===== config.mk =====
export PLATFORM = asap7
export DESIGN_NAME = ecap5_dwbarb
export DESIGN_NICKNAME = d
export VERILOG_FILES = /design/src/rtl/ecap5_dwbarb.sv
export SDC_FILE = /design/constraint.sdc
export NUM_CORES = 1
export LEC_CHECK = 0
export ABC_AREA = 1
export BUFFER_PORTS_ARGS = -buffer_cell BUFx2_ASAP7_75t_R
export CORE_MARGIN = 1.5
export CORE_UTILIZATION = 40
export CORNER = BC
export CTS_CLUSTER_SIZE = 20
export DETAILED_ROUTE_END_ITERATION = 10
export PLACE_DENSITY_LB_ADDON = 0.05
export SLEW_MARGIN = 10
export SYNTH_ARGS = -nofsm -noshare
export SYNTH_HDL_FRONTEND = slang
export SYNTH_SLANG_ARGS = --single-unit

===== constraint.sdc =====
# times in ps, capacitances in fF
create_clock -name clk_i -period 260 [get_ports clk_i]
set_clock_uncertainty 20 [all_clocks]
set_input_delay 13 -clock clk_i [delete_from_list [all_inputs] [get_ports clk_i]]
set_output_delay 13 -clock clk_i [all_outputs]
set_load 2 [all_outputs]

===== src/rtl/ecap5_dwbarb.sv =====
// rtl/ecap5_dwbarb.sv - two-master pipelined Wishbone arbiter with throttle, abort and time-out status
module ecap5_dwbarb #(
  parameter int FIXED_PRIORITY  = 0,
  parameter int MAX_OUTSTANDING = 15,
  parameter int TIMEOUT         = 1024
) (
  input  logic        clk_i,
  input  logic        rst_n_i,
  input  logic [31:0] m0_wb_adr_i,
  input  logic [31:0] m0_wb_dat_i,
  input  logic [3:0]  m0_wb_sel_i,
  input  logic        m0_wb_we_i,
  input  logic        m0_wb_stb_i,
  input  logic        m0_wb_cyc_i,
  output logic [31:0] m0_wb_dat_o,
  output logic        m0_wb_ack_o,
  output logic        m0_wb_stall_o,
  input  logic [31:0] m1_wb_adr_i,
  input  logic [31:0] m1_wb_dat_i,
  input  logic [3:0]  m1_wb_sel_i,
  input  logic        m1_wb_we_i,
  input  logic        m1_wb_stb_i,
  input  logic        m1_wb_cyc_i,
  output logic [31:0] m1_wb_dat_o,
  output logic        m1_wb_ack_o,
  output logic        m1_wb_stall_o,
  output logic [31:0] s_wb_adr_o,
  output logic [31:0] s_wb_dat_o,
  output logic [3:0]  s_wb_sel_o,
  output logic        s_wb_we_o,
  output logic        s_wb_stb_o,
  output logic        s_wb_cyc_o,
  input  logic [31:0] s_wb_dat_i,
  input  logic        s_wb_ack_i,
  input  logic        s_wb_stall_i,
  output logic [1:0]  grant_o,
  output logic        abort_o,
  output logic        timeout_o
);

  typedef enum logic [1:0] {IDLE, GNT0, GNT1} state_t;

  localparam logic [3:0]  MAX_OUT = 4'(MAX_OUTSTANDING);
  localparam logic [15:0] TMO     = 16'(TIMEOUT);
  localparam logic        FIXED   = (FIXED_PRIORITY != 0);
  localparam logic        TMO_EN  = (TIMEOUT != 0);

  state_t      state_q;
  logic        last_q;
  logic [3:0]  outstanding_q, outstanding_d;
  logic [15:0] tmo_cnt_q, tmo_cnt_d;
  logic [15:0] tmo_inc;
  logic [1:0]  grant_q;
  logic        abort_q;
  logic        timeout_q, timeout_d;
  logic        own0, own1, throttle, ack_valid, accept;

  assign own0     = (state_q == GNT0);
  assign own1     = (state_q == GNT1);
  assign throttle = (outstanding_q == MAX_OUT);
  // Acks with nothing outstanding are stale (e.g. after an abort) and are swallowed.
  assign ack_valid = s_wb_ack_i && (outstanding_q != 4'd0);
  assign accept    = s_wb_stb_o && !s_wb_stall_i;

  always_comb begin
    s_wb_adr_o = 32'd0;
    s_wb_dat_o = 32'd0;
    s_wb_sel_o = 4'd0;
    s_wb_we_o  = 1'b0;
    s_wb_stb_o = 1'b0;
    s_wb_cyc_o = 1'b0;
    if (own0) begin
      s_wb_adr_o = m0_wb_adr_i;
      s_wb_dat_o = m0_wb_dat_i;
      s_wb_sel_o = m0_wb_sel_i;
      s_wb_we_o  = m0_wb_we_i;
      s_wb_stb_o = m0_wb_stb_i && !throttle;
      s_wb_cyc_o = m0_wb_cyc_i;
    end else if (own1) begin
      s_wb_adr_o = m1_wb_adr_i;
      s_wb_dat_o = m1_wb_dat_i;
      s_wb_sel_o = m1_wb_sel_i;
      s_wb_we_o  = m1_wb_we_i;
      s_wb_stb_o = m1_wb_stb_i && !throttle;
      s_wb_cyc_o = m1_wb_cyc_i;
    end
  end

  assign m0_wb_ack_o   = own0 && ack_valid;
  assign m0_wb_dat_o   = own0 ? s_wb_dat_i : 32'd0;
  assign m0_wb_stall_o = own0 ? (s_wb_stall_i || throttle) : 1'b1;
  assign m1_wb_ack_o   = own1 && ack_valid;
  assign m1_wb_dat_o   = own1 ? s_wb_dat_i : 32'd0;
  assign m1_wb_stall_o = own1 ? (s_wb_stall_i || throttle) : 1'b1;

  assign tmo_inc = tmo_cnt_q + 16'd1;

  always_comb begin
    outstanding_d = outstanding_q;
    if (accept && !ack_valid) outstanding_d = outstanding_q + 4'd1;
    else if (!accept && ack_valid) outstanding_d = outstanding_q - 4'd1;
    tmo_cnt_d = 16'd0;
    timeout_d = 1'b0;
    if (TMO_EN && (outstanding_q != 4'd0) && !ack_valid) begin
      if (tmo_inc == TMO) timeout_d = 1'b1;
      else tmo_cnt_d = tmo_inc;
    end
  end

  assign grant_o   = grant_q;
  assign abort_o   = abort_q;
  assign timeout_o = timeout_q;

  always_ff @(posedge clk_i or negedge rst_n_i) begin
    if (!rst_n_i) begin
      state_q       <= IDLE;
      last_q        <= 1'b1;
      outstanding_q <= 4'd0;
      tmo_cnt_q     <= 16'd0;
      grant_q       <= 2'b00;
      abort_q       <= 1'b0;
      timeout_q     <= 1'b0;
    end else begin
      abort_q       <= 1'b0;
      timeout_q     <= timeout_d;
      outstanding_q <= outstanding_d;
      tmo_cnt_q     <= tmo_cnt_d;
      case (state_q)
        IDLE: begin
          // On contention m0 wins under fixed priority or when m1 was served last.
          if (m0_wb_cyc_i && (!m1_wb_cyc_i || FIXED || last_q)) begin
            state_q <= GNT0;
            grant_q <= 2'b01;
          end else if (m1_wb_cyc_i) begin
            state_q <= GNT1;
            grant_q <= 2'b10;
          end
        end
        GNT0: begin
          if (!m0_wb_cyc_i) begin
            last_q        <= 1'b0;
            outstanding_q <= 4'd0;
            tmo_cnt_q     <= 16'd0;
            abort_q       <= (outstanding_q != 4'd0);
            state_q       <= m1_wb_cyc_i ? GNT1 : IDLE;
            grant_q       <= m1_wb_cyc_i ? 2'b10 : 2'b00;
          end
        end
        GNT1: begin
          if (!m1_wb_cyc_i) begin
            last_q        <= 1'b1;
            outstanding_q <= 4'd0;
            tmo_cnt_q     <= 16'd0;
            abort_q       <= (outstanding_q != 4'd0);
            state_q       <= m0_wb_cyc_i ? GNT0 : IDLE;
            grant_q       <= m0_wb_cyc_i ? 2'b01 : 2'b00;
          end
        end
        default: begin
          state_q <= IDLE;
          grant_q <= 2'b00;
        end
      endcase
    end
  end

endmodule


Word-level counts from Yosys, hierarchy flattened

Cells that the tools add are included.

Bits in registers: 25
Input port bits: 178
Output and inout port bits: 143

Add/subtract/negate cells: 3
Equal/unequal tests: 7
Mux-type cells: 41
Reduce and logical (&&, ||, !) cells: 22

Operators with widths:

| operator              | count |
|---|---|
| $mux 32               | 6 |
| $mux 16               | 4 |
| $pmux 16 s2           | 1 |
| $mux 4                | 6 |
| $add 16x1->16 const B | 1 |
| $eq 16x11->1 const B  | 1 |
| $mux 1                | 15 |
| $logic_and 1x1->1     | 10 |
| $mux 2                | 5 |
| $pmux 4 s2            | 1 |
| $pmux 2 s3            | 1 |
| $reduce_and 3->1      | 2 |
| $logic_not 1->1       | 5 |
| $add 4x1->4 const B   | 1 |
| $eq 4x4->1 const B    | 1 |
| $ne 2x2->1 const B    | 2 |
| $pmux 1 s2            | 2 |
| $reduce_bool 4->1     | 1 |
| $sub 4x1->4 const B   | 1 |
| $ne 3x3->1 const B    | 1 |
| $eq 2x1->1 const B    | 1 |
| $eq 2x2->1 const B    | 1 |
| $logic_not 2->1       | 1 |
| $logic_or 1x1->1      | 2 |
| $reduce_bool 2->1     | 1 |

Depth between registers and ports, before layout

Gate-level depths: netlist (run 1).

Depth in word-level cells: 12
Mapped depth: 9

Worst setup path before layout (run 1)

No wires, ideal clock.

Path kind: register to register
From: register outstanding_q[0]
To: register outstanding_q[0]
Data arrival time: 192.9 ps
Data required time: 225.0 ps
Path slack: 32.1 ps
Stages on the path, launching flop included: 9
Clock period less this slack: 227.9 ps
Path through: DFFASRHQNx1 > AND2x2 > NAND2x1 > OAI21x1 > INVx1 > NOR2x1 > OR2x2 > XOR2x1 > NOR2x1

Longest elaborated chain between the ends: 12

RTL lines:

| item                             | line     | RTL |
|---|---|---|
| start: declaration               | 50       | `logic [3:0] outstanding_q, outstanding_d;` |
| start signal: assignment         | 126      | `outstanding_q <= outstanding_d;` |
| $eq 4x4->1                       | 60       | `assign throttle = (outstanding_q == MAX_OUT);` |
| $logic_not 1->1                  | 77, 84   |  |
| $logic_and 1x1->1                | 84       | `s_wb_stb_o = m1_wb_stb_i && !throttle;` |
| $mux 1                           | 79       | `end else if (own1) begin` |
| $mux 1                           | 72       | `if (own0) begin` |
| $logic_and 1x1->1                | 63       | `assign accept = s_wb_stb_o && !s_wb_stall_i;` |
| $logic_not 1->1                  | 101      | `else if (!accept && ack_valid) outstanding_d = outstanding_q - 4'd1;` |
| $logic_and 1x1->1                | 101      |  |
| $mux 4                           | 101      |  |
| $mux 4 *                         | 100      | `if (accept && !ack_valid) outstanding_d = outstanding_q + 4'd1;` |
| $mux 4, on equally long branches | 150, 140 |  |
| $pmux 4 s2 *                     | 128      | `case (state_q)` |

Every way passes the cells marked *; elsewhere a longest branch is shown, timed or not.
A chain may end at the register's enable or synchronous reset.

==> results of run 1 <==
-- cells by family (layout without fill, tap and decap cells) --
group | after synthesis | after routing | share of synthesized area, %
and+or+nand+nor | 157 | 157 | 35.98
other | 1 | 25 | 0.1024
AOI/OAI and AO/OA | 94 | 94 | 27.93
buffers and inverters | 83 | 407 | 10.38
DFF | 25 | 25 | 22.19
xor gates and xnor gates | 9 | 9 | 3.414
-- worst max-delay path by stage --
stage	slack, ps	cells after the start	start	endpoint
2_1_floorplan	32	8	outstanding_q[0]	outstanding_q[0]
3_3_place_gp	35	9	tmo_cnt_q[4]	tmo_cnt_q[10]
3_5_place_dp	29	9	tmo_cnt_q[4]	tmo_cnt_q[10]
4_1_cts	4	6	grant_o[0]	s_wb_dat_o[5]
5_1_grt	-0.2	5	grant_o[1]	s_wb_adr_o[2]
6_report	3	5	grant_o[1]	s_wb_adr_o[6]
-- area by class of cell --
class	instances	area (µm²)
clock inverter	1	0.08748
sequential	25	9.477
tap	74	2.158
timing repair buffer	341	25.15
inverter	62	2.843
tie	25	1.094
clock buffer	3	0.2187
multi-input combinational	260	28.75
fill	577	33.26
-- registers in the layout (all words and copies together), names as in the netlist --
name           cells
abort_o            1
grant_o            2
outstanding_q      4
timeout_o          1
last_q             1
tmo_cnt_q         16
-- per-stage QoR --
step           utilization, %  instance area [µm²]  cells  setup TNS [ps]  hold WS, ps
2_1_floorplan               -                43.75    393               0       -32.79
3_3_place_gp            66.27                68.28    772               0        7.297
3_5_place_dp            66.27                68.28    772               0        7.350
4_1_cts                 67.48                69.53    789               0        1.435
5_1_grt                 67.72                69.78    791         -0.2261        1.665
6_report                67.72                69.78    791               0        3.282
-- cell usage in the layout, fill, tap and decap left out, types with 2 or more instances in the layout --
| cell | instances |
|---|---|
| BUFx2 | 336 |
| NOR2x1 | 89 |
| AO22x1 | 69 |
| INVx1 | 57 |
| DFFASRHQNx1 | 25 |
| TIEHIx1 | 25 |
| NAND2x1 | 24 |
| AND2x2 | 10 |
| OAI21x1 | 7 |
| XOR2x2 | 7 |
| AOI21x1 | 6 |
| NOR3x1 | 6 |
| BUFx3 | 6 |
| NAND2x2 | 5 |
| AND3x1 | 5 |
| INVx3 | 4 |
| AND3x4 | 4 |
| AO21x1 | 4 |
| OR2x2 | 3 |
| OA21x2 | 3 |
| NAND3x1 | 3 |
| OR4x1 | 3 |
| OR3x1 | 2 |
| NOR2x2 | 2 |
| OA211x2 | 2 |
-- per-layer routing --
metal,wire length [µm],track usage [%]
M6,0,0
M7,0,0
M2,516,21.21
M4,438,12.18
M5,212,7.384
M3,697,20.01
-- where the power goes --
group	leakage (nW)	internal (W)	switching [W]
Sequential	2.60	0.000143	0.0000345
Combinational	33.0	0.000606	0.000743
Clock	0.196	0.0000186	0.0000474
Total	35.8	0.000767	0.000825
-- timing repair --
action	CTS	global route
setup buffers	0	2
hold buffers	13	0
setup endpoints to repair	0	63
gates resized for setup	0	2
hold endpoints to repair	38	0
-- critical path, cell delays in order, from the launching register on --
cell	delay, ps
DFFASRHQNx1	61
NAND2x2	20
INVx3	15
BUFx10	25
AO22x1	31
BUFx2	16
==> impl_results.md, run 1 <==
* Status: completed
* Area leader, netlist: DFFASRHQNx1
* Worst Path Required at 227 ps
* GP Congestion at 0.6341
* # DRC at 0
* Worst setup margin at 3.470 ps
* Antenna cells at 0
* Synth top cells by count: NOR2x1, AO22x1, INVx1
* Row count at 37
* Peak VDD IR at 8117 µV
* Hold Vio Cnt, Final at 0
* Hold Startpoint: s_wb_ack_i
* Synth area leaders: DFFASRHQNx1, AO22x1, NOR2x1, INVx1, NAND2x1
* Starting density of the core at 41.45%
* Hold Path Class: in -> reg
* Hold depth at 6
* Die width at 13.33 µm
* Synth warn at 1
* Crit Path Category: reg -> out
* Tcrit/Tclk final at 98.67%
* Clock tree buffer depth at 2
* Arrival time at the worst endpoint at 224 ps
* TritonCTS buffer count at 3
* Clock Latency Late Sink at 38 ps
* Port bufs at 320
* WL/cell at 2.357 µm
* Total track usage at 12.08%
* H-tree lvl count at 1
* FFs w/ async S/R, synth at 100.0%
* Reg2reg start: tmo_cnt_q[4]
* Syn avg cell area at 0.1157 µm²
* Min Tclk post-route at 256.5 ps
* Total Routed Length at 1864 µm
* First-pass GRT wire length at 2690 µm
* Mean number of vias per cell at 6.198
* PwrDens at 22820 nW/µm²
* Top_reg_cell synth: DFFASRHQNx1
* Maximum number of pins on one net before global-route repair at 72
* DR iter-0 viols at 54
* Die ar. at 177.7 µm²
* Max-slew headroom at 68.35%
* Slew Viols, Final at 0
* CP Capture Type: output port
* Layout net count at 896
* Max-cap violations at 0
* Mapped Cells at 369
* Hold EP: outstanding_q[3]
* Netlist Area Pre-Place at 42.71 µm²
* Worst-Margin Slew at 101.3 ps
* Leakage at 35.76 nW
* Crit path launch type: register
* #FFs+latches synth at 25
* Area delta synth->final at 63.40%
* Pre-Repair DR Iteration Count at 4
* Tot Pwr at 0.001592 W
* CP max FO at 61
* Fraction of layout cells with a size suffix above 1 at 54.11%
* Worst reg-to-reg path cell count at 9
* Most common cell in the netlist: NOR2x1
* CTS tree: built
* R2r endpoint: tmo_cnt_q[10]
* Dpl ws at 29.34 ps
* Root Driver: BUFx2
* Vias at 4903
* Final setup vio count at 0
* Internal reg-to-reg setup slack at 25 ps
* Synth unique cells at 32
* Vias in the first global route at 4741
* Post-route ant nets at 0
* Fmax at 3.898 GHz
* Total clock sinks at 25
* Num ports at 321
* Dpl hpwl at 1650 µm
* Vert. Die Dim at 13.33 µm
* Register area share after synthesis at 22.19%
* Global route overflow at 0
* Core area at 103.0 µm²
* Share of the synthesized area in the top cell type at 22.19%
* Clock-pin slew on the worst setup and hold paths at 32 ps
Power figures use the tool's default switching activity.
==> inputs of run 2 (changes only) <==
Settings changed: ABC_AREA 1 to 0, CORE_UTILIZATION 40 to 38.
==> impl_results.md, run 2 <==
* Status: completed
* Synth top cells by count: AND3x1, AO22x1, BUFx2
* CTS tree: built
* Total clock sinks at 25 (unchanged)
* Tcrit/Tclk final at 97.85% (-0.81 points)
* WL/cell at 2.573 µm (+9.2%)
* Arrival time at the worst endpoint at 260 ps (+37 ps)
* Fillers at 563 (-2.4%)
* CP Capture Type: register
* Peak VDD IR at 3752 µV (-54%)
* Syn avg cell area at 0.1223 µm² (+5.6%)
* Mapped Cells at 311 (-16%)
* Antenna cells at 0 (unchanged)
* First-pass GRT wire length at 2623 µm (-2.5%)
* Netlist Area Pre-Place at 38.03 µm² (-11%)
* Num ports at 321 (unchanged)
* CP max FO at 9 (-85%)
* Port bufs at 320 (unchanged)
* TritonCTS buffer count at 3 (unchanged)
* Dpl ws at 10.23 ps (-19.11 ps)
* Worst Path Required at 266 ps (+39 ps)
* Crit path launch type: register
* Synth warn at 1 (unchanged)
* Clock-pin slew on the worst setup and hold paths at 32 ps (about the same)
* Starting density of the core at 39.16% (-2.3 points)
* Max reg flops at 16 (unchanged)
* Vias in the first global route at 4491 (-5.3%)
* Reg area at 9.477 µm² (unchanged)
* DR iter-0 viols at 88 (+63%)
* Fmax at 3.931 GHz (+0.83%)
* Hold Startpoint: s_wb_ack_i
* M2 WL at 532 µm (+3.1%)
* Root Driver: BUFx2
* Layout net count at 830 (-7.4%)
* M4 Wirelength at 437 µm (-0.23%)
* Synth area leaders: DFFASRHQNx1, AO22x1, AND3x1, BUFx2, AND2x2
* Final setup vio count at 0 (unchanged)
* Total Routed Length at 1860 µm (-0.21%)
* Max-slew headroom at 73.22% (+4.9 points)
* Pre-Repair DR Iteration Count at 4 (unchanged)
* Total track usage at 12.46% (+0.38 points)
* Post-Route Setup TNS at 0 ps (unchanged)
* Vias at 4906 (+0.061%)
* GP Congestion at 0.6426 (+1.3%)
* Post-route ant nets at 0 (unchanged)
* Util after Layout at 66.73% (-1.0 points)
* Min Tclk post-route at 254.4 ps (-2.119 ps)
* RSZ-0062 raised after global routing: no
* Register area share after synthesis at 24.92% (+2.7 points)
* Most common cell in the netlist: AND3x1
* Row count at 36 (-2.7%)
* Design area at 64.79 µm² (-7.1%)
* Top_reg_cell synth: DFFASRHQNx1
* Most flop-heavy register: tmo_cnt_q
* Max-cap violations at 0 (unchanged)
* FFs w/ async S/R, synth at 100.0% (unchanged)
* Share of the synthesized area in the top cell type at 24.92% (+2.7 points)
* Critical Path Source: tmo_cnt_q[2]
* Synth unique cells at 28 (-13%)
* # DRC at 0 (unchanged)
* Clock tree buffer depth at 2 (unchanged)
* Slew Viols, Final at 0 (unchanged)
* Placed inst area at 63.26 µm² (-7.3%)
* Hold Vio Cnt, Final at 0 (unchanged)
* Worst setup margin at 5.588 ps (+2.119 ps)
* Die ar. at 169.1 µm² (-4.9%)
* Clock Latency Late Sink at 37 ps (about the same)
* Maximum number of pins on one net before global-route repair at 68 (-5.6%)
* Global route overflow at 0 (unchanged)
* Die width at 13.00 µm (-2.5%)
* Worst-Margin Slew at 85.69 ps (-15.60 ps)
* PwrDens at 12660 nW/µm² (-45%)
* Area leader, netlist: DFFASRHQNx1
* Crit Path Category: reg -> reg
* Fraction of layout cells with a size suffix above 1 at 59.91% (+5.8 points)
* Most common cell after layout, fill and taps aside: BUFx2
* Area delta synth->final at 70.40%
* Mean number of vias per cell at 6.786 (+9.5%)
* Layout Cells excl Fill at 723 (-8.6%)
* Leakage at 35.19 nW (-1.6%)
* M3 WL post-DR at 673 µm (-3.4%)
* H-tree lvl count at 1 (unchanged)
* Dpl hpwl at 1622 µm (-1.7%)
* Multi-input logic area at 25.46 µm² (-11%)
* Reg2reg start: tmo_cnt_q[2]
* Inst Count DP at 706 (-8.5%)
* Hold Path Class: in -> reg
* Core area at 97.10 µm² (-5.8%)
* Vert. Die Dim at 13.00 µm (-2.5%)
* Commonest non-fill, non-tap cells in the layout: BUFx2, AND3x1, AO22x1
* #FFs+latches synth at 25 (unchanged)
run 2: cell types whose count changed after synthesis, moves of 11 or more:
cell     before  now
AND3x1        5   81
NOR2x1       89    5
OR3x1         2   13
BUFx2        20   33
NAND2x1      24   11
INVx1        57   14
run 2: cells by family after synthesis:
family / count (synthesis) / synth area share (%)
flip-flops: 25 / 24.92
XOR/XNOR: 6 / 2.569
other: 1 / 0.1150
AO/OA/AOI/OAI: 97 / 32.78
AND/OR/NAND/NOR: 134 / 31.29
buffers and inverters: 48 / 8.321
run 2: cell type report:
class / instances / area share, %
clock buffers: 4 / 0.6976
inverters: 14 / 0.9451
multi-input cells: 237 / 39.29
flip-flops and latches: 25 / 14.63
well taps: 72 / 3.240
tie cells: 25 / 1.688
repair buffers: 346 / 39.51
run 2: critical path: stages, from the launching register on:
cell	delay, ps
DFFASRHQNx1	53
OR5x1	45
OR4x1	51
OR3x2	37
AOI211x1	18
AND2x4	18
run 2: per-layer routing:
layer | vias up | track usage [%]
M1 | 1822 | -
M2 | 2384 | 23.33
M3 | 533 | 20.16
M4 | 163 | 12.27
M5 | 4 | 6.907
M6 | 0 | 0
M7 | - | 0
run 2: final timing paths:
kind                                    end  slack [ps]  cells past startpoint
setup / recovery                  timeout_o           6                      5
hold reg to reg                tmo_cnt_q[4]          29                      2
setup reg to reg                  timeout_o           6                      5
max in group asynchronous            last_q         170                      5
min in group asynchronous      tmo_cnt_q[6]           9                      5
hold / removal             outstanding_q[3]           3                      5
run 2: power breakdown:
group | leakage (nW) | internal (W) | switching [W]
registers | 2.58 | 0.000117 | 0.0000215
logic | 32.3 | 0.000303 | 0.000292
clock network | 0.359 | 0.0000420 | 0.0000440
run 2: what timing repair did:
| item | CTS | global route |
|---|---|---|
| endpoints found under the setup margin | 0 | 46 |
| endpoints found under the hold margin | 31 | 0 |
| hold buffers | 12 | 0 |
| setup buffers | 0 | 1 |
| gates resized for setup | 0 | 8 |
run 2: per-stage QoR:
stage          total power (W)  hold WS, ps
2_1_floorplan        0.0005062       -32.79
3_3_place_gp         0.0007235        7.328
3_5_place_dp         0.0007263        7.745
4_1_cts              0.0008167        1.821
5_1_grt              0.0008518        1.711
6_report             0.0008202        3.029
==> inputs of run 3 (changes only) <==
Settings changed: SETUP_SLACK_MARGIN set to 10.0, SLEW_MARGIN 10 to unset.
==> impl_results.md, run 3 (synthesized netlist as in run 2, its figures left out) <==
* Total track usage at 12.49% (+0.025 points)
* Total clock sinks at 25 (unchanged)
* M4 Wirelength at 432 µm (-1.1%)
* Clock network power share at 10.4% (about the same)
* Critical path's top delay family: buffers and inverters
* Worst Path Required at 227 ps (-39 ps)
* DR iter-0 viols at 89 (+1.1%)
* Commonest non-fill, non-tap cells in the layout: BUFx2, AND3x1, AO22x1
* Status: completed
* Antenna cells at 0 (unchanged)
* Core area at 97.10 µm² (unchanged)
* Vias at 4867 (-0.79%)
* Mean number of vias per cell at 6.713 (-1.1%)
* Layout net count at 832 (+0.24%)
* Die width at 13.00 µm (unchanged)
* First-pass GRT wire length at 2628 µm (+0.19%)
* Fmax at 4.036 GHz (+2.7%)
* WL/cell at 2.579 µm (+0.26%)
* Crit-path cells: INVx1 > AND2x2 > BUFx6f > AO22x1 > BUFx2
* Starting density of the core at 39.16% (unchanged)
* Tcrit/Tclk final at 95.30% (-2.6 points)
* Hold WS at 3.084 ps (+0.05440 ps)
* R2r endpoint: timeout_o
* Vias in the first global route at 4500 (+0.20%)
* Pint at 0.0004646 W (+0.50%)
* Post-route ant nets at 0 (unchanged)
* Gate power share at 72.8% (+0.2 points)
* Global route overflow at 0 (unchanged)
* WP buf/inv at 3 (+3)
* PwrDens at 12650 nW/µm² (about the same)
* Seq pwr share at 16.8% (about the same)
* H-tree lvl count at 1 (unchanged)
* Root Driver: BUFx2
* Row count at 36 (unchanged)
* Fillers at 569 (+1.1%)
* Max-slew headroom at 73.34% (+0.12 points)
* Hold depth at 5 (unchanged)
* Post-Route Setup TNS at 0 ps (unchanged)
* Internal reg-to-reg setup slack at 16 ps (+10 ps)
* Fraction of layout cells with a size suffix above 1 at 60.18% (+0.28 points)
* Clock-pin slew on the worst setup and hold paths at 32 ps (about the same)
* Sw power at 0.0003585 W (+0.17%)
* Final setup vio count at 0 (unchanged)
* CP max FO at 67 (+58)
* M3 WL post-DR at 683 µm (+1.5%)
* Dpl hpwl at 1622 µm (unchanged)
* RSZ-0062 raised after global routing: no
* Crit path launch type: register
* Max incr delay on CP at 48 ps (-5 ps)
* Vert. Die Dim at 13.00 µm (unchanged)
* Reg2reg start: tmo_cnt_q[3]
* Port bufs at 320 (unchanged)
* # DRC at 0 (unchanged)
* Clock tree buffer depth at 2 (unchanged)
* Arrival time at the worst endpoint at 215 ps (-45 ps)
* Maximum number of pins on one net before global-route repair at 68 (unchanged)
* Num ports at 321 (unchanged)
* Crit Path Category: reg -> out
* GP Congestion at 0.6426 (unchanged)
* Slew Viols, Final at 0 (unchanged)
* Die ar. at 169.1 µm² (unchanged)
* Total Routed Length at 1870 µm (+0.54%)
* Pre-Repair DR Iteration Count at 4 (unchanged)
* Most common cell after layout, fill and taps aside: BUFx2
* Max reg flops at 16 (unchanged)
* Hold Vio Cnt, Final at 0 (unchanged)
* Worst reg-to-reg path cell count at 5 (unchanged)
* Area delta synth->final at 71.05%
* Hold Startpoint: s_wb_ack_i
* Leakage at 35.56 nW (+1.1%)
* Most flop-heavy register: tmo_cnt_q
* Max-cap violations at 0 (unchanged)
* Clock Latency Late Sink at 37 ps (about the same)
* M2 WL at 541 µm (+1.7%)
* CP Capture Type: output port
* Worst-Margin Slew at 85.32 ps (-0.3694 ps)
* Hold Path Class: in -> reg
* Peak VDD IR at 3756 µV (+0.11%)
* Sw Ratio at 43.55% (-0.080 points)
* CP max stage cell: DFFASRHQNx1
* TritonCTS buffer count at 3 (unchanged)
* CTS tree: built
* Min Tclk post-route at 247.8 ps (-6.640 ps)
* Hold EP: outstanding_q[3]
==> run 3: cell types whose count changed in the layout (fill, tap and decap cells not counted), sizes merged <==
cell	change
BUF	+2
==> run 3: per-layer routing <==
metal | vias to the layer above | track usage (%)
M1 | 1826 | -
M2 | 2349 | 23.36
M3 | 525 | 20.25
M4 | 163 | 12.27
M5 | 4 | 6.907
M6 | 0 | 0
M7 | - | 0
==> run 3: timing repair <==
action,CTS,global route
endpoints found under the setup margin,3,59
pin swaps,0,5
gates resized for setup,1,9
hold endpoints to repair,31,0
hold buffers,12,0
setup buffers,1,2
==> run 3: worst min-delay path, cell delays in order <==
cell and delay [ps]:
BUFx2 11, BUFx2 14, OR2x2 15, AOI21x1 6
OA21x2 16
==> run 3: power groups by stage <==
stage | Sequential (W) | Clock [W] | Combinational, W
6_report | 0.000138 | 0.0000860 | 0.000599
2_1_floorplan | 0.000136 | 0 | 0.000370
3_3_place_gp | 0.000142 | 0 | 0.000582
3_5_place_dp | 0.000142 | 0 | 0.000584
5_1_grt | 0.000139 | 0.0000912 | 0.000625
4_1_cts | 0.000138 | 0.0000870 | 0.000593
==> run 3: how the worst max path moves through the flow <==
stage                       startpoint        endpoint  slack (ps)  depth (start not counted)
after detailed placement  tmo_cnt_q[2]       timeout_o          10                          5
after global placement    tmo_cnt_q[2]       timeout_o          14                          5
after floorplan           tmo_cnt_q[0]       timeout_o          21                          6
final                       grant_o[0]  s_wb_dat_o[23]          12                          5
after global routing      tmo_cnt_q[2]       timeout_o          12                          5
after CTS                   grant_o[1]  s_wb_dat_o[14]          12                          5
==> run 3: cell type report <==
class / count / area, µm² / share of cell area, %
Timing Repair Buffer: 348 / 25.78 / 39.63
Multi-Input combinational cell: 237 / 25.53 / 39.25
Sequential cell: 25 / 9.477 / 14.57
Tap cell: 72 / 2.100 / 3.228
Tie cell: 25 / 1.094 / 1.681
Inverter: 14 / 0.6124 / 0.9415
Clock buffer: 4 / 0.4520 / 0.6949
==> run 3: through the flow <==
step | cells | cell area, µm² | setup slack, ps | util [%] | power [W]
floorplan | 335 | 39.07 | 20.69 | - | 0.0005062
global placement | 706 | 63.26 | 13.65 | 65.15 | 0.0007235
detailed placement | 706 | 63.26 | 10.23 | 65.15 | 0.0007263
CTS | 723 | 64.69 | 11.86 | 66.62 | 0.0008182
global route | 725 | 65.04 | 12.43 | 66.98 | 0.0008550
finish | 725 | 65.04 | 12.23 | 66.98 | 0.0008231
